==> src/rtl/rsram_pkg.sv <==
// ---------------------------------------------------------------------------
// rsram_pkg
// Shared definitions for the rsram line-buffer scheduler and its read address
// generator: bank count, one-hot FSM state encodings and the mod-3 bank step.
// ---------------------------------------------------------------------------
package rsram_pkg;

    localparam int RSRAM_BANKS = 3;

    // One-hot scheduler state encodings
    localparam logic [6:0] S_IDLE  = 7'b000_0001;
    localparam logic [6:0] S_FILL  = 7'b000_0010;
    localparam logic [6:0] S_START = 7'b000_0100;
    localparam logic [6:0] S_RUN   = 7'b000_1000;
    localparam logic [6:0] S_WAIT  = 7'b001_0000;
    localparam logic [6:0] S_ADV   = 7'b010_0000;
    localparam logic [6:0] S_DONE  = 7'b100_0000;

    typedef enum logic [6:0] {
        ST_IDLE  = S_IDLE,
        ST_FILL  = S_FILL,
        ST_START = S_START,
        ST_RUN   = S_RUN,
        ST_WAIT  = S_WAIT,
        ST_ADV   = S_ADV,
        ST_DONE  = S_DONE
    } sched_state_t;

    // Bank index step 0 -> 1 -> 2 -> 0; same encoding as the generator's bank select
    function automatic logic [1:0] next_bank(input logic [1:0] bank);
        return (bank == 2'd2) ? 2'd0 : bank + 2'd1;
    endfunction

endpackage

==> src/rtl/rsram_bank_sched_if.sv <==
// ---------------------------------------------------------------------------
// rsram_bank_sched_if
// Bundles the scheduler's pixel stream, rsram write bus and read-generator
// handshake.
//   wr_valid/wr_ready/wr_last       : upstream pixel stream
//   wsram_we/wsram_bank/wsram_addr  : rsram write port
//   genaddr_start/bank_ok/banksel   : control to the read address generator
//   pass_done                       : generator finished the current bank pair
// modport master : the scheduler
// modport slave  : upstream source, rsram and generator side
// ---------------------------------------------------------------------------
interface rsram_bank_sched_if #(
    parameter int LINE_W = 8
);
    logic              wr_valid;
    logic              wr_ready;
    logic              wr_last;
    logic              wsram_we;
    logic [1:0]        wsram_bank;
    logic [LINE_W-1:0] wsram_addr;
    logic              genaddr_start;
    logic              bank_ok;
    logic [1:0]        banksel;
    logic              pass_done;

    modport master (
        input  wr_valid, wr_last, pass_done,
        output wr_ready, wsram_we, wsram_bank, wsram_addr,
        output genaddr_start, bank_ok, banksel
    );

    modport slave (
        output wr_valid, wr_last, pass_done,
        input  wr_ready, wsram_we, wsram_bank, wsram_addr,
        input  genaddr_start, bank_ok, banksel
    );
endinterface

==> src/rtl/rsram_wr_ctrl.sv <==
// ---------------------------------------------------------------------------
// rsram_wr_ctrl
// Write side of the three-bank line buffer. Accepts pixels while the target
// bank is empty and the picture still has lines outstanding; addresses the
// rsram combinationally from the accept, and pulses the full-set bit of the
// bank that just received its last pixel.
// Ports:
//   SYS_CLK, SYS_RST : clock, synchronous active-high reset
//   clear            : start of a new picture, zeroes all counters
//   active           : scheduler is in a write-capable state
//   pic_size         : lines in the picture
//   full             : per-bank full flags owned by the scheduler
//   wr_valid/wr_last : upstream pixel qualifiers
//   wr_ready         : pixel can be accepted this cycle
//   wsram_*          : rsram write enable, bank and pixel address
//   full_set         : one-hot bank that completed a line this cycle
// ---------------------------------------------------------------------------
module rsram_wr_ctrl
    import rsram_pkg::*;
#(
    parameter int LINE_W = 8,
    parameter int PIC_W  = 8
) (
    input  logic                   SYS_CLK,
    input  logic                   SYS_RST,
    input  logic                   clear,
    input  logic                   active,
    input  logic [PIC_W-1:0]       pic_size,
    input  logic [RSRAM_BANKS-1:0] full,
    input  logic                   wr_valid,
    input  logic                   wr_last,
    output logic                   wr_ready,
    output logic                   wsram_we,
    output logic [1:0]             wsram_bank,
    output logic [LINE_W-1:0]      wsram_addr,
    output logic [RSRAM_BANKS-1:0] full_set
);
    logic [1:0]        wbank;
    logic [LINE_W-1:0] pix_cnt;
    logic [PIC_W-1:0]  lines_wr;
    logic [3:0]        full_ext;
    logic              accept;

    // Pad to a power of two so the 2-bit bank index never selects out of range
    assign full_ext = {1'b0, full};

    assign wr_ready   = active && !full_ext[wbank] && (lines_wr < pic_size);
    assign accept     = wr_valid && wr_ready;
    assign wsram_we   = accept;
    assign wsram_bank = wbank;
    assign wsram_addr = pix_cnt;
    assign full_set   = (accept && wr_last) ? (RSRAM_BANKS'(1) << wbank) : '0;

    always_ff @(posedge SYS_CLK) begin
        if (SYS_RST || clear) begin
            wbank    <= 2'd0;
            pix_cnt  <= '0;
            lines_wr <= '0;
        end else if (accept) begin
            if (wr_last) begin
                pix_cnt  <= '0;
                wbank    <= next_bank(wbank);
                lines_wr <= lines_wr + 1'b1;
            end else begin
                pix_cnt  <= pix_cnt + 1'b1;
            end
        end
    end
endmodule

==> src/rtl/rsram_bank_sched.sv <==
// ---------------------------------------------------------------------------
// rsram_bank_sched
// Three-bank line-buffer scheduler for the CNN read SRAM. One picture line is
// written per bank; the read generator is started once banks 0/1 are full and
// is then advanced through pairs 0/1 -> 1/2 -> 2/0 as each pass completes and
// the next bank has been refilled.
// Ports:
//   SYS_CLK, SYS_RST : clock, synchronous active-high reset
//   cfg_start        : start pulse, honoured only in IDLE
//   cfg_pic_size     : lines in the picture, latched on cfg_start
//   bus              : pixel stream, rsram write port, generator handshake
//   busy             : scheduler not idle
//   done             : one-cycle picture-complete pulse
// ---------------------------------------------------------------------------
module rsram_bank_sched
    import rsram_pkg::*;
#(
    parameter int LINE_W = 8,
    parameter int PIC_W  = 8
) (
    input  logic             SYS_CLK,
    input  logic             SYS_RST,
    input  logic             cfg_start,
    input  logic [PIC_W-1:0] cfg_pic_size,
    rsram_bank_sched_if.master bus,
    output logic             busy,
    output logic             done
);
    sched_state_t           state;
    logic [PIC_W-1:0]       pic_size;
    logic [PIC_W-1:0]       passes;
    logic [1:0]             rbank;
    logic [1:0]             wait_bank;
    logic [RSRAM_BANKS-1:0] full;
    logic [RSRAM_BANKS-1:0] full_nxt;
    logic [RSRAM_BANKS-1:0] full_set;
    logic [3:0]             full_ext;
    logic                   start_acc;
    logic                   pic_ok;
    logic                   wr_active;

    assign start_acc = (state == ST_IDLE) && cfg_start;
    // A picture under two lines has no bank pair to read, so nothing is written
    assign pic_ok    = (pic_size >= PIC_W'(2));
    assign wr_active = (state != ST_IDLE) && (state != ST_DONE) && pic_ok;
    // Bank that must be full before the pair can move on: the one after rbank+1
    assign wait_bank = next_bank(next_bank(rbank));
    assign full_ext  = {1'b0, full};

    rsram_wr_ctrl #(
        .LINE_W (LINE_W),
        .PIC_W  (PIC_W)
    ) u_wr_ctrl (
        .SYS_CLK    (SYS_CLK),
        .SYS_RST    (SYS_RST),
        .clear      (start_acc),
        .active     (wr_active),
        .pic_size   (pic_size),
        .full       (full),
        .wr_valid   (bus.wr_valid),
        .wr_last    (bus.wr_last),
        .wr_ready   (bus.wr_ready),
        .wsram_we   (bus.wsram_we),
        .wsram_bank (bus.wsram_bank),
        .wsram_addr (bus.wsram_addr),
        .full_set   (full_set)
    );

    // Set from the writer and release by ADV can hit different banks in the
    // same cycle (wbank never equals rbank while reading), so both apply.
    always_comb begin
        full_nxt = full | full_set;
        if (state == ST_ADV) begin
            full_nxt = full_nxt & ~(RSRAM_BANKS'(1) << rbank);
        end
        if (state == ST_DONE || start_acc) begin
            full_nxt = '0;
        end
    end

    always_ff @(posedge SYS_CLK) begin
        if (SYS_RST) begin
            state    <= ST_IDLE;
            full     <= '0;
            rbank    <= 2'd0;
            passes   <= '0;
            pic_size <= '0;
        end else begin
            full <= full_nxt;
            case (state)
                ST_IDLE: begin
                    if (cfg_start) begin
                        pic_size <= cfg_pic_size;
                        rbank    <= 2'd0;
                        passes   <= '0;
                        state    <= ST_FILL;
                    end
                end
                ST_FILL: begin
                    if (!pic_ok) begin
                        state <= ST_DONE;
                    end else if (full[0] && full[1]) begin
                        state <= ST_START;
                    end
                end
                ST_START: state <= ST_RUN;
                ST_RUN: begin
                    if (bus.pass_done) begin
                        passes <= passes + 1'b1;
                        // P lines give P-1 passes
                        if (passes + 1'b1 == pic_size - 1'b1) begin
                            state <= ST_DONE;
                        end else begin
                            state <= ST_WAIT;
                        end
                    end
                end
                ST_WAIT: begin
                    if (full_ext[wait_bank]) begin
                        state <= ST_ADV;
                    end
                end
                ST_ADV: begin
                    rbank <= next_bank(rbank);
                    state <= ST_RUN;
                end
                ST_DONE: state <= ST_IDLE;
                default: state <= ST_IDLE;
            endcase
        end
    end

    // Outputs decode single flops of the one-hot state register
    assign bus.genaddr_start = (state == ST_START);
    assign bus.bank_ok       = (state == ST_ADV);
    assign bus.banksel       = rbank;
    assign busy              = (state != ST_IDLE);
    assign done              = (state == ST_DONE);
endmodule

==> src/flat_wrapper.sv <==
// flat-port wrapper written by rule: the top's interface ports become plain ports
module rsram_bank_sched_flat import rsram_pkg::*;
#(
    parameter int LINE_W = 8,
    parameter int PIC_W  = 8
)
  (SYS_CLK, SYS_RST, cfg_start, cfg_pic_size, busy, done, bus_wr_valid, bus_wr_last, bus_pass_done, bus_wr_ready, bus_wsram_we, bus_wsram_bank, bus_wsram_addr, bus_genaddr_start, bus_bank_ok, bus_banksel);
  rsram_bank_sched_if #(.LINE_W(LINE_W)) bus_i ();
  input  logic SYS_CLK;
  input  logic SYS_RST;
  input  logic cfg_start;
  input  logic [PIC_W-1:0] cfg_pic_size;
  output logic busy;
  output logic done;
  input wire logic [$bits(bus_i.wr_valid)-1:0] bus_wr_valid;
  input wire logic [$bits(bus_i.wr_last)-1:0] bus_wr_last;
  input wire logic [$bits(bus_i.pass_done)-1:0] bus_pass_done;
  output wire logic [$bits(bus_i.wr_ready)-1:0] bus_wr_ready;
  output wire logic [$bits(bus_i.wsram_we)-1:0] bus_wsram_we;
  output wire logic [$bits(bus_i.wsram_bank)-1:0] bus_wsram_bank;
  output wire logic [$bits(bus_i.wsram_addr)-1:0] bus_wsram_addr;
  output wire logic [$bits(bus_i.genaddr_start)-1:0] bus_genaddr_start;
  output wire logic [$bits(bus_i.bank_ok)-1:0] bus_bank_ok;
  output wire logic [$bits(bus_i.banksel)-1:0] bus_banksel;
  assign bus_i.wr_valid = bus_wr_valid;
  assign bus_i.wr_last = bus_wr_last;
  assign bus_i.pass_done = bus_pass_done;
  assign bus_wr_ready = bus_i.wr_ready;
  assign bus_wsram_we = bus_i.wsram_we;
  assign bus_wsram_bank = bus_i.wsram_bank;
  assign bus_wsram_addr = bus_i.wsram_addr;
  assign bus_genaddr_start = bus_i.genaddr_start;
  assign bus_bank_ok = bus_i.bank_ok;
  assign bus_banksel = bus_i.banksel;
  rsram_bank_sched #(.LINE_W(LINE_W), .PIC_W(PIC_W)) u_core (.SYS_CLK(SYS_CLK), .SYS_RST(SYS_RST), .cfg_start(cfg_start), .cfg_pic_size(cfg_pic_size), .bus(bus_i), .busy(busy), .done(done));
endmodule
==> config.mk <==
export PLATFORM = ihp-sg13g2
export DESIGN_NAME = rsram_bank_sched_flat
export DESIGN_NICKNAME = d
export VERILOG_FILES = /design/src/rtl/rsram_pkg.sv /design/src/rtl/rsram_bank_sched_if.sv /design/src/rtl/rsram_wr_ctrl.sv /design/src/rtl/rsram_bank_sched.sv /design/src/flat_wrapper.sv
export SDC_FILE = /design/constraint.sdc
export NUM_CORES = 1
export LEC_CHECK = 0
export BUFFER_PORTS_ARGS = -buffer_cell sg13g2_buf_2
export CELL_PAD_IN_SITES_DETAIL_PLACEMENT = 0
export CELL_PAD_IN_SITES_GLOBAL_PLACEMENT = 1
export CORE_MARGIN = 20
export CORE_UTILIZATION = 42
export CTS_CLUSTER_DIAMETER = 100
export DETAILED_ROUTE_END_ITERATION = 12
export PLACE_DENSITY = 0.8
export SYNTH_ARGS = -nofsm -noshare
export SYNTH_HDL_FRONTEND = slang
export SYNTH_SLANG_ARGS = --single-unit
==> constraint.sdc <==
create_clock -name SYS_CLK -period 1.24 [get_ports SYS_CLK]
set_input_delay 0 -clock SYS_CLK [delete_from_list [all_inputs] [get_ports SYS_CLK]]
set_output_delay 0 -clock SYS_CLK [all_outputs]
set_load 0.02 [all_outputs]
## Word-level counts from Yosys, hierarchy flattened

Cells that the tools add are included.

| storage, ports and cells | value |
|---|---|
| bits in registers | 46 |
| output and inout port bits | 18 |
| input bits | 14 |
| logic and storage cells | 83 |

| cells by class | value |
|---|---|
| reduce and logical (&&, ||, !) cells | 20 |
| shift operators | 2 |
| magnitude comparators | 4 |
| bitwise gates (word level) | 3 |
| equality and inequality tests | 17 |
| muxes and demuxes | 22 |
| add/sub/neg operators | 7 |

Operators by type and width:

| operator | number |
|---|---|
| $mux W7 | 6 |
| $pmux W7 S5 | 1 |
| $add A8 B1 Y8 const B | 3 |
| $mux W8 | 3 |
| $pmux W8 S2 | 1 |
| $eq A8 B8 Y1 | 1 |
| $ge A8 B2 Y1 const B | 1 |
| $logic_and A1 B1 Y1 | 8 |
| $lt A8 B8 Y1 | 1 |
| $mux W2 | 4 |
| $sub A8 B1 Y8 const B | 1 |
| $eq A7 B1 Y1 const B | 1 |
| $eq A7 B2 Y1 const B | 1 |
| $eq A7 B3 Y1 const B | 1 |
| $eq A7 B4 Y1 const B | 1 |
| $eq A7 B5 Y1 const B | 1 |
| $eq A7 B6 Y1 const B | 1 |
| $eq A7 B7 Y1 const B | 1 |
| $ne A7 B1 Y1 const B | 1 |
| $ne A7 B7 Y1 const B | 1 |
| $add A2 B1 Y2 const B | 3 |
| $eq A2 B2 Y1 const B | 3 |
| $lt A2 B3 Y1 const B | 2 |
| $mux W3 | 2 |
| 17 further kinds | 26 |

## Depth between registers and ports, before layout

Gate-level depths: netlist of run 1.

| depth | value |
|---|---|
| depth after elaboration | 11 |
| gate-level depth with buffers | 11 |
| gate-level depth less buffers | 9 |

## Cells and area by module

Synthesis of run 1 repeated with hierarchy kept, for this count alone.

| second synthesis, totals | value |
|---|---|
| cells, all modules | 374 |
| area, all modules | 5472.1 um2 |

By module, submodules not included:

| module | times used | sequential area each (um2) | cells an instance | area each (um2) |
|---|---|---|---|---|
| rsram_bank_sched | 1 | 1371.7 | 211 | 3215.0 |
| rsram_wr_ctrl | 1 | 881.8 | 163 | 2257.1 |

## Worst setup path before layout of run 1

No wires, ideal clock.

| path | value |
|---|---|
| path kind | register to register |
| start | register u_core.u_wr_ctrl.wbank[1] (netlist: u_core.u_wr_ctrl.wsram_bank[1]) |
| end | register u_core.u_wr_ctrl.lines_wr[5] |
| library setup time | 0.118 ns |
| buffers on the path | 2 |
| required time | 1.122 ns |
| clock period less this slack | 1.403 ns |
| arrival | 1.285 ns |
| setup slack | -0.163 ns |
| cell stages (with the launch flop) | 10 |
| path through | dfrbpq_1 -> mux2_1 -> a22oi_1 -> nand4_1 -> buf_4 -> a21o_1 -> buf_8 -> inv_8 -> nand4_1 -> mux2_1 |

| between the ends | value |
|---|---|
| word-level cells in the longest chain between the ends | 7 |

Ends and longest elaborated chain:

| item | RTL line | source |
|---|---|---|
| start: declaration | rsram_wr_ctrl.sv:38 | `logic [1:0] wbank;` |
| start signal: assignment | rsram_wr_ctrl.sv:62 | `wbank <= next_bank(wbank);` |
| $bmux W1 S2 | rsram_wr_ctrl.sv:47 | `assign wr_ready = active && !full_ext[wbank] && (lines_wr < pic_size);` |
| $mux W1 (not written as such) | rsram_wr_ctrl.sv:47 |  |
| $logic_not A1 Y1 | rsram_wr_ctrl.sv:47 |  |
| $logic_and A1 B1 Y1 (2 in series) | rsram_wr_ctrl.sv:47 |  |
| via bus_wr_ready | flat_wrapper.sv:18 | `output wire logic [$bits(bus_i.wr_ready)-1:0] bus_wr_ready;` |
| $logic_and A1 B1 Y1 | rsram_wr_ctrl.sv:48 | `assign accept = wr_valid && wr_ready;` |
| $reduce_and A2 Y1 (no source line) | - |  |
| end signal: assignment | rsram_wr_ctrl.sv:63 | `lines_wr <= lines_wr + 1'b1;` |
| end: declaration | rsram_wr_ctrl.sv:40 | `logic [PIC_W-1:0] lines_wr;` |

The timed path passes the listed nets, and every way through them passes these cells. The select of a mux whose other input is x is not followed.
A chain may end at the register's enable or synchronous reset.

## Final worst setup path of run 1

| path | value |
|---|---|
| start | register u_core.state[4] |
| end | register u_core.u_wr_ctrl.lines_wr[2] |

| between the ends | value |
|---|---|
| word-level cells in the longest chain between the ends | 7 |
| elaborated cells between the ends (all ways) | 11 |
| those cells by class | eq/ne (3); reduce/logical (8) |

Ends and longest elaborated chain:

| item | RTL line | source |
|---|---|---|
| start: declaration | rsram_bank_sched.sv:29 | `sched_state_t state;` |
| start signal: assignment | rsram_bank_sched.sv:83 | `state <= ST_IDLE;` |
| start signal: assignment | rsram_bank_sched.sv:96 | `state <= ST_FILL;` |
| start signal: assignment | rsram_bank_sched.sv:101 | `state <= ST_DONE;` |
| $ne A7 B1 Y1 or $ne A7 B7 Y1 (tied branches) | rsram_bank_sched.sv:45 | `assign wr_active = (state != ST_IDLE) && (state != ST_DONE) && pic_ok;` |
| $logic_and A1 B1 Y1 (2 in series) | rsram_bank_sched.sv:45 |  |
| $logic_and A1 B1 Y1 (2 in series) | rsram_wr_ctrl.sv:47 |  |
| $logic_and A1 B1 Y1 | rsram_wr_ctrl.sv:48 |  |
| $reduce_and A2 Y1 (no source line) | - |  |

Parallel ways exist; a longest one is shown, timed or not.

==> flow_metrics.py, run 1 <==
metrics = {
    "drt": {
        "wirelength_mm": 11.42,
        "route.metal3.wl_mm": 4.989,
        "dr.pass1.iters": 4,
        "ant_nets": 0,
        "wl_metal2_mm": 5.964,
        "wl_per_cell_um": 19.48,
        "vias": 3134,
        "remaining_drc_errors": 0,
        "drt-vias-per-instance": 5.348,
        "drt_iter0_drc": 109,
        "wl_metal4_um": 464,
    },
    "global_route": {
        "grt_pass1_vias": 3149,
        "grt-ovfl-total": 0,
        "antenna_found_initial": 0,
        "grt_pass1_wl_mm": 18.50,
        "grt_usage_pct": 6.695,
        "grt_max_degree": 9,
    },
    "setup_path": {
        "cp_max_fo": 4,
        "end_kind": "register",
        "critPathTopFamily": "simple AND/OR/NAND/NOR gates",
        "worstSetupPathType": "register to register",
        "cpPeakStageDelay_ns": 0.19,
        "cp_common_cell": "buf_8",
        "crit_chain": "or4_2 -> nor2_2 -> and2_2 -> inv_2 -> nand4_1 -> buf_4 -> buf_1 -> buf_8 -> or2_2 -> buf_8 -> nor3_2 -> mux2_1",
        "cp_slowest_cell": "dfrbpq_2",
        "setup.worst_path.start_class": "register",
        "cp.buffers_inverters": 5,
        "worstPathArrival_ns": 1.54,
        "crit_required_ns": 1.36,
    },
    "sta": {
        "fin_ws_ns": -0.1856,
        "fin_skew_ns": 0.01177,
        "max_freq_ghz": 0.7014,
        "fin_crit_ns": 1.426,
        "fin_crit_sh_pct": 115.0,
        "slew_violations": 0,
        "slew_headroom_pct": 90.35,
        "rsz0062_at_grt": "true",
        "worstMarginPinSlew_ns": 0.2419,
        "drv_fanout": 0,
        "final_hold_viol_count": 0,
        "finalSetupViolations": 37,
    },
    "placement": {
        "placed_cell_area_um2": 6679,
        "place_inst": 536,
        "gp_congestion": 0.4938,
        "post-place-ws_ns": -0.1902,
        "detailed_place_hpwl_mm": 8.707,
        "numPortBuffers": 31,
    },
    "floorplan": {
        "io_pins": 32,
        "dieArea_um2": 23390,
        "tap-cell-count": 0,
        "start_util_pct": 43.52,
        "dieHeight_um": 152.9,
        "rows": 29,
        "core_area_um2": 12310,
        "chipWidth_um": 152.9,
    },
    "final_layout": {
        "layout-drive-gt1-share_pct": 17.58,
        "final_cells": 586,
        "final_common_cell": "buf_1",
        "syn2layout_area_growth_pct": 38.60,
        "design_area_um2": 7426,
        "diodes": 0,
        "layout_common_cells": "buf_1, tiehi, buf_2",
        "post-route-util_pct": 60.32,
        "nets": 595,
        "nFillCells": 692,
    },
    "logic_synthesis": {
        "synth_top_area_share_pct": 42.06,
        "avgSynthCellArea_um2": 14.29,
        "ys_warn_count": 1,
        "synth_area_leaders": "dfrbpq_1, a21oi_1, nand2_1, nor3_1, nor2_1",
        "yosysSeqAreaShare_pct": 42.06,
        "yosys_most_used_dff": "dfrbpq_1",
        "ys_types": 36,
        "synthesis.area_um2": 5358,
        "synth_top_cell_by_area": "dfrbpq_1",
        "ys_seq_elements": 46,
        "synth_cells": 375,
    },
    "pwr": {
        "ir_worst_vdd_mv": 7.805,
        "p_per_area_nw_per_um2": 443.5,
        "total_power_mw": 3.293,
        "p_leak_nw": 342.2,
    },
    "clocking": {
        "numCtsBuffers": 9,
        "ctsLongestPathBuffers": 2,
        "cts_tree": "built",
        "clockRootBuffer": "buf_4",
        "cts.sinks": 46,
        "htree_num_levels": 3,
        "clk_pin_slew_ns": 0.05,
        "clkLatencyLatePin_ns": 0.23,
    },
    "min_path": {
        "hold_path.class": "input port to register",
    },
    "outcome": {
        "violations": "setup timing",
        "status": "complete, but fails checks",
    },
    "flow_run": {
        "drv_cap": 0,
    },
}
[path summary, 6_finish.rpt]
kind	start	endpoint	slack (ns)	cells past startpoint
setup / recovery	u_core.state[4]	u_core.u_wr_ctrl.lines_wr[2]	-0.19	12
setup reg to reg	u_core.state[4]	u_core.u_wr_ctrl.lines_wr[2]	-0.19	12
hold reg to reg	u_core.u_wr_ctrl.lines_wr[0]	u_core.u_wr_ctrl.lines_wr[0]	0.34	2
hold / removal	cfg_start	u_core.state[1]	0.09	4
[area by class of cell]
class	count	area, um^2	area share [%]
Tie cell	46	333.8	4.495
Clock inverter	2	10.89	0.1466
Timing Repair Buffer	167	1635	22.01
Inverter	24	147.0	1.979
Multi-Input combinational cell	287	2859	38.50
Sequential cell	46	2273	30.61
Clock buffer	14	166.9	2.248
[power by group]
group / total (mW) / switching (mW) / internal, mW
combinational: 0.579 / 0.286 / 0.293
clock: 0.668 / 0.351 / 0.317
sequential: 2.05 / 0.0125 / 2.03
total: 3.29 / 0.649 / 2.64
[flip-flops by register name (all words and copies together), names as in the netlist]
signal,count
u_core.bus.banksel,2
u_core.full,3
u_core.passes,8
u_core.pic_size,8
u_core.state,7
u_core.u_wr_ctrl.lines_wr,8
u_core.u_wr_ctrl.wsram_addr,8
u_core.u_wr_ctrl.wsram_bank,2
[metrics by stage]
step | TNS (ns) | hold slack, ns
after floorplan | -1.129 | 0.1058
after global placement | -2.787 | 0.1722
after detailed placement | -3.236 | 0.1757
after CTS | -2.060 | 0.02959
after global routing | -7.048 | 0.09680
final | -4.095 | 0.09052
[synthesized netlist by cell type, types with 3 or more instances]
cell type  instances
a21o_1            10
a21oi_1           42
a22oi_1            6
and2_1            13
buf_1              9
buf_2              5
dfrbpq_1          46
inv_1             22
mux2_1            10
nand2_1           38
nand2b_1          14
nand3_1           14
nand3b_1           5
nand4_1           12
nor2_1            30
nor2b_1           16
nor3_1            25
nor4_1             4
o21ai_1           23
or3_1              3
xnor2_1            7
xor2_1             3
[metal layers]
metal | part of all wire (%) | GRT usage [%]
Metal5 | 0 | 0
Metal2 | 52 | 17.08
Metal4 | 4.1 | 0.1559
Metal3 | 44 | 10.37
[cells by family after synthesis]
family	after synthesis	synth area share (%)
other	1	0.1355
AND/OR/NAND/NOR	185	31.09
buffers and inverters	41	5.757
XOR/XNOR	10	2.709
AO/OA/AOI/OAI	82	14.86
multiplexers	10	3.387
flip-flops	46	42.06
[worst register-to-register path, stage by stage, from the launching register on]
cell and delay (ns):
dfrbpq_2 0.19, or4_2 0.10, nor2_2 0.04, and2_2 0.09, inv_2 0.03, nand4_1 0.11, buf_4 0.11, buf_1 0.08
buf_8 0.08, or2_2 0.15, buf_8 0.09, nor3_2 0.08, mux2_1 0.18
[timing repair]
item,CTS,global route
endpoints found under the setup margin,38,44
cloned,0,0
pin swaps,12,19
setup buffers,13,14
hold endpoints to repair,10,0
hold buffers,10,0
resized for setup,20,17
Power figures use the tool's default switching activity.
==> run 2: changes to the inputs <==
--- a/config.mk
+++ b/config.mk
@@ -6,13 +6,14 @@
 export NUM_CORES = 1
 export LEC_CHECK = 0
 export BUFFER_PORTS_ARGS = -buffer_cell sg13g2_buf_2
+export CAP_MARGIN = 20
 export CELL_PAD_IN_SITES_DETAIL_PLACEMENT = 0
 export CELL_PAD_IN_SITES_GLOBAL_PLACEMENT = 1
-export CORE_MARGIN = 20
-export CORE_UTILIZATION = 42
+export CORE_MARGIN = 30
+export CORE_UTILIZATION = 35
 export CTS_CLUSTER_DIAMETER = 100
 export DETAILED_ROUTE_END_ITERATION = 12
-export PLACE_DENSITY = 0.8
+export PLACE_DENSITY = 0.68
 export SYNTH_ARGS = -nofsm -noshare
 export SYNTH_HDL_FRONTEND = slang
 export SYNTH_SLANG_ARGS = --single-unit
==> flow_metrics.py, run 2 (synthesis gave the netlist of run 1 again) <==
metrics = {
    "outcome": {
        "status": "complete, but fails checks",
        "violations": "setup timing",
    },
    "floorplan": {
        "start_util_pct": 35.91,
        "dieArea_um2": 33750,
        "core_area_um2": 14920,
        "tap-cell-count": 0,
        "chipWidth_um": 183.7,
        "rows": 32,
        "dieHeight_um": 183.7,
        "io_pins": 32,
    },
    "drt": {
        "wl_metal4_um": 57,
        "remaining_drc_errors": 0,
        "dr.pass1.iters": 4,
        "ant_nets": 0,
        "route.metal3.wl_mm": 5.477,
        "wl_per_cell_um": 20.43,
        "wl_metal2_mm": 6.190,
        "vias": 3005,
        "drt_iter0_drc": 162,
        "wirelength_mm": 11.73,
        "drt-vias-per-instance": 5.235,
    },
    "clocking": {
        "cts_tree": "built",
        "htree_num_levels": 3,
        "clockRootBuffer": "buf_4",
        "cts.sinks": 46,
        "ctsLongestPathBuffers": 2,
        "numCtsBuffers": 9,
        "clk_pin_slew_ns": 0.05,
        "clkLatencyLatePin_ns": 0.24,
    },
    "setup_path": {
        "cp_max_fo": 6,
        "setup.worst_path.start_class": "register",
        "worstSetupPathType": "register to register",
        "end_kind": "register",
        "worstPathArrival_ns": 1.48,
        "crit_required_ns": 1.36,
    },
    "pwr": {
        "pwr-share-seq_pct": 62.6,
        "netSwitchingFraction_pct": 20.04,
        "ir_worst_vdd_mv": 5.241,
        "comb_power_share_pct": 16.6,
        "switchingPower_uw": 654.6,
        "p_per_area_nw_per_um2": 444.4,
        "clockPowerShare_pct": 20.7,
        "p_int_mw": 2.611,
        "p_leak_nw": 501.6,
    },
    "sta": {
        "hold_ws_ns": 0.09017,
        "max_freq_ghz": 0.7352,
        "fin_crit_sh_pct": 109.7,
        "final_hold_viol_count": 0,
        "fin_skew_ns": 0.004631,
        "rsz0062_at_grt": "true",
        "worstMarginPinSlew_ns": 0.2342,
        "fin_setup_tns_ns": -2.459,
        "slew_violations": 0,
        "fin_crit_ns": 1.360,
        "slew_headroom_pct": 90.66,
        "finalSetupViolations": 31,
        "drv_fanout": 0,
        "fin_ws_ns": -0.1202,
    },
    "placement": {
        "post-place-ws_ns": -0.2060,
        "numPortBuffers": 31,
        "placed_cell_area_um2": 6572,
        "detailed_place_hpwl_mm": 9.286,
        "gp_congestion": 0.5234,
        "place_inst": 528,
    },
    "global_route": {
        "grt-ovfl-total": 0,
        "grt_pass1_vias": 3122,
        "grt_usage_pct": 4.742,
        "grt_max_degree": 9,
        "grt_pass1_wl_mm": 18.76,
        "antenna_found_initial": 0,
    },
    "final_layout": {
        "design_area_um2": 7350,
        "diodes": 0,
        "final_common_cell": "buf_1",
        "nets": 583,
        "nFillCells": 926,
        "syn2layout_area_growth_pct": 37.18,
        "layout-drive-gt1-share_pct": 18.47,
        "final_cells": 574,
        "layout_common_cells": "buf_1, tiehi, buf_2",
    },
    "min_path": {
        "hold_path.class": "input port to register",
    },
    "flow_run": {
        "drv_cap": 0,
    },
}
## run 2: final timing paths
check	depth (start not counted)	start	slack [ns]	end
hold reg to reg	2	u_core.passes[7]	0.34	u_core.passes[7]
hold / removal	4	bus_wr_last	0.09	u_core.u_wr_ctrl.wsram_addr[0]
setup reg to reg	10	u_core.state[1]	-0.12	u_core.u_wr_ctrl.wsram_addr[2]
setup / recovery	10	u_core.state[1]	-0.12	u_core.u_wr_ctrl.wsram_addr[2]
## run 2: worst max-delay path: stages (launching register included)
cell	delay [ns]
dfrbpq_2	0.21
or4_2	0.11
nor2_2	0.04
and2_1	0.08
inv_2	0.04
nand4_1	0.15
a21o_2	0.23
buf_1	0.09
nor3_2	0.09
buf_8	0.11
a21o_1	0.10
## run 2: metrics by stage
step           utilization, %  power [mW]
2_1_floorplan               -       2.346
3_3_place_gp            44.04       2.500
3_5_place_dp            44.04       2.508
4_1_cts                 48.30       3.272
5_1_grt                 49.26       3.407
6_report                49.26       3.266
## run 2: power by group through the flow
stage | Combinational [mW] | Sequential (mW) | Clock, mW
after detailed placement | 0.436 | 2.07 | 0
after global placement | 0.428 | 2.07 | 0
final | 0.543 | 2.05 | 0.677
after floorplan | 0.269 | 2.08 | 0
after global routing | 0.599 | 2.04 | 0.764
after CTS | 0.521 | 2.04 | 0.709
## run 2: cell type report
type | instances | area [um^2] | share of cell area, %
tie cells | 46 | 333.8 | 4.542
flip-flops and latches | 46 | 2266 | 30.83
inverters | 24 | 147.0 | 2.000
multi-input cells | 287 | 2898 | 39.42
clock inverters | 2 | 10.89 | 0.1481
clock buffers | 14 | 166.9 | 2.271
repair buffers | 155 | 1528 | 20.78
## run 2: routing by layer
layer | global-route usage, % | vias to the layer above | share of wire (%)
Metal5 | 0 | - | 0
Metal4 | 0 | 0 | 0.49
Metal3 | 8.108 | 20 | 47
Metal2 | 11.14 | 1302 | 53
Metal1 | - | 1683 | -
## run 2: timing repair
item | 4_1_cts | 5_1_grt
resized for setup | 29 | 19
hold buffers | 11 | 0
hold endpoints to repair | 11 | 0
setup endpoints to repair | 40 | 48
pin swaps | 18 | 6
setup buffers | 13 | 6
==> run 3: changes to the inputs <==
==> constraint.sdc (replaced) <==
create_clock -name SYS_CLK -period 1.1 [get_ports SYS_CLK]
set_input_delay 0 -clock SYS_CLK [delete_from_list [all_inputs] [get_ports SYS_CLK]]
set_output_delay 0 -clock SYS_CLK [all_outputs]
set_load 0.02 [all_outputs]
==> flow_metrics.py, run 3 (synthesis gave the netlist of run 1 again) <==
metrics = {
    "outcome": {
        "status": "complete, but fails checks",
        "violations": "setup timing",
    },
    "clocking": {
        "htree_num_levels": 3,
        "cts.sinks": 46,
        "ctsLongestPathBuffers": 2,
        "clkLatencyLatePin_ns": 0.24,
        "numCtsBuffers": 9,
        "clockRootBuffer": "buf_4",
        "clk_pin_slew_ns": 0.05,
        "cts_tree": "built",
    },
    "drt": {
        "wl_metal2_mm": 6.471,
        "wl_per_cell_um": 20.18,
        "drt-vias-per-instance": 5.194,
        "drt_iter0_drc": 123,
        "wirelength_mm": 12.27,
        "dr.pass1.iters": 4,
        "ant_nets": 0,
        "top_layer": "Metal4",
        "vias": 3158,
        "wl_metal4_um": 262,
        "route.metal3.wl_mm": 5.535,
        "remaining_drc_errors": 0,
    },
    "setup_path": {
        "end_kind": "register",
        "cp_max_fo": 6,
        "worstSetupPathType": "register to register",
        "worstPathArrival_ns": 1.56,
        "setup.worst_path.start_class": "register",
        "r2r-start": "u_core.state[4]",
        "crit_required_ns": 1.22,
        "startpoint": "u_core.state[4]",
    },
    "floorplan": {
        "chipWidth_um": 183.7,
        "dieArea_um2": 33750,
        "start_util_pct": 35.91,
        "rows": 32,
        "core_area_um2": 14920,
        "io_pins": 32,
        "dieHeight_um": 183.7,
        "tap-cell-count": 0,
    },
    "placement": {
        "numPortBuffers": 31,
        "gp_congestion": 0.5095,
        "detailed_place_hpwl_mm": 9.445,
        "post-place-ws_ns": -0.3232,
    },
    "global_route": {
        "grt-ovfl-total": 0,
        "grt_pass1_wl_mm": 19.77,
        "grt_usage_pct": 4.994,
        "grt_max_degree": 9,
        "antenna_found_initial": 0,
        "grt_pass1_vias": 3253,
    },
    "sta": {
        "fin_crit_ns": 1.440,
        "final_hold_viol_count": 0,
        "fin_ws_ns": -0.3404,
        "drv_fanout": 0,
        "fin_crit_sh_pct": 130.9,
        "slew_violations": 0,
        "hold_ws_ns": 0.02367,
        "max_freq_ghz": 0.6943,
        "rsz0062_at_grt": "true",
        "worstMarginPinSlew_ns": 0.1960,
        "finalSetupViolations": 50,
        "fin_skew_ns": 0.008084,
        "slew_headroom_pct": 92.18,
    },
    "final_layout": {
        "layout-drive-gt1-share_pct": 21.05,
        "diodes": 0,
        "final_common_cell": "buf_1",
        "nFillCells": 898,
        "syn2layout_area_growth_pct": 46.90,
        "layout_common_cells": "buf_1, tiehi, buf_2",
        "nets": 619,
    },
    "pwr": {
        "p_per_area_nw_per_um2": 477.8,
        "ir_worst_vdd_mv": 8.501,
        "p_leak_nw": 479.2,
    },
    "flow_run": {
        "drv_cap": 0,
    },
    "min_path": {
        "hold_path.class": "input port to register",
        "hp-start": "bus_wr_valid",
    },
}
==> run 3: worst paths after layout <==
path,slack [ns],cells past startpoint,endpoint
max,-0.34,11,u_core.u_wr_ctrl.wsram_addr[7]
min,0.02,3,u_core.u_wr_ctrl.wsram_addr[0]
max reg2reg,-0.34,11,u_core.u_wr_ctrl.wsram_addr[7]
min reg2reg,0.36,2,u_core.passes[7]
==> run 3: area by class of cell <==
type	instances	area [um^2]	share of cell area (%)
tie cells	46	333.8	4.242
inverters	24	157.9	2.006
clock buffers	12	152.4	1.936
clock inverters	2	10.89	0.1383
flip-flops and latches	46	2273	28.88
repair buffers	191	2010	25.54
multi-input cells	287	2932	37.25
==> run 3: repair_timing <==
action | in CTS | in global routing
pin swaps | 27 | 27
endpoints found under the hold margin | 10 | 0
endpoints found under the setup margin | 50 | 52
setup buffers | 24 | 12
hold buffers | 10 | 0
gates resized for setup | 49 | 22
==> run 3: stage by stage <==
step | TNS, ns | std cells | utilization [%] | instance area [um^2] | total power [mW]
after global placement | -7.719 | 556 | 45.81 | 6835 | 2.854
after detailed placement | -8.503 | 556 | 45.81 | 6835 | 2.859
final | -10.74 | 608 | 52.75 | 7871 | 3.761
after floorplan | -4.407 | 420 | - | 5761 | 2.646
after global routing | -14.29 | 608 | 52.75 | 7871 | 3.920
after CTS | -8.686 | 603 | 51.50 | 7684 | 3.756
==> run 3: critical path, stage by stage, from the launching register on <==
cell and delay, ns:
dfrbpq_2 0.21, or4_2 0.11, nor2_2 0.03, and2_2 0.09, inv_2 0.03, nand4_1 0.10, buf_2 0.11, a21o_2 0.20
buf_8 0.10, nor3_2 0.12, buf_8 0.11, a21o_1 0.10
==> run 3: metal layers <==
layer / vias to the layer above / track usage [%]
Metal3: 48 / 8.220
Metal4: 0 / 0
Metal5: - / 0
Metal1: 1757 / -
Metal2: 1353 / 12.14
==> run 3: where the power goes <==
group          switching (mW)  internal, mW  total (mW)
registers              0.0188          2.29        2.31
clock network           0.414         0.338       0.753
logic                   0.332         0.367       0.699
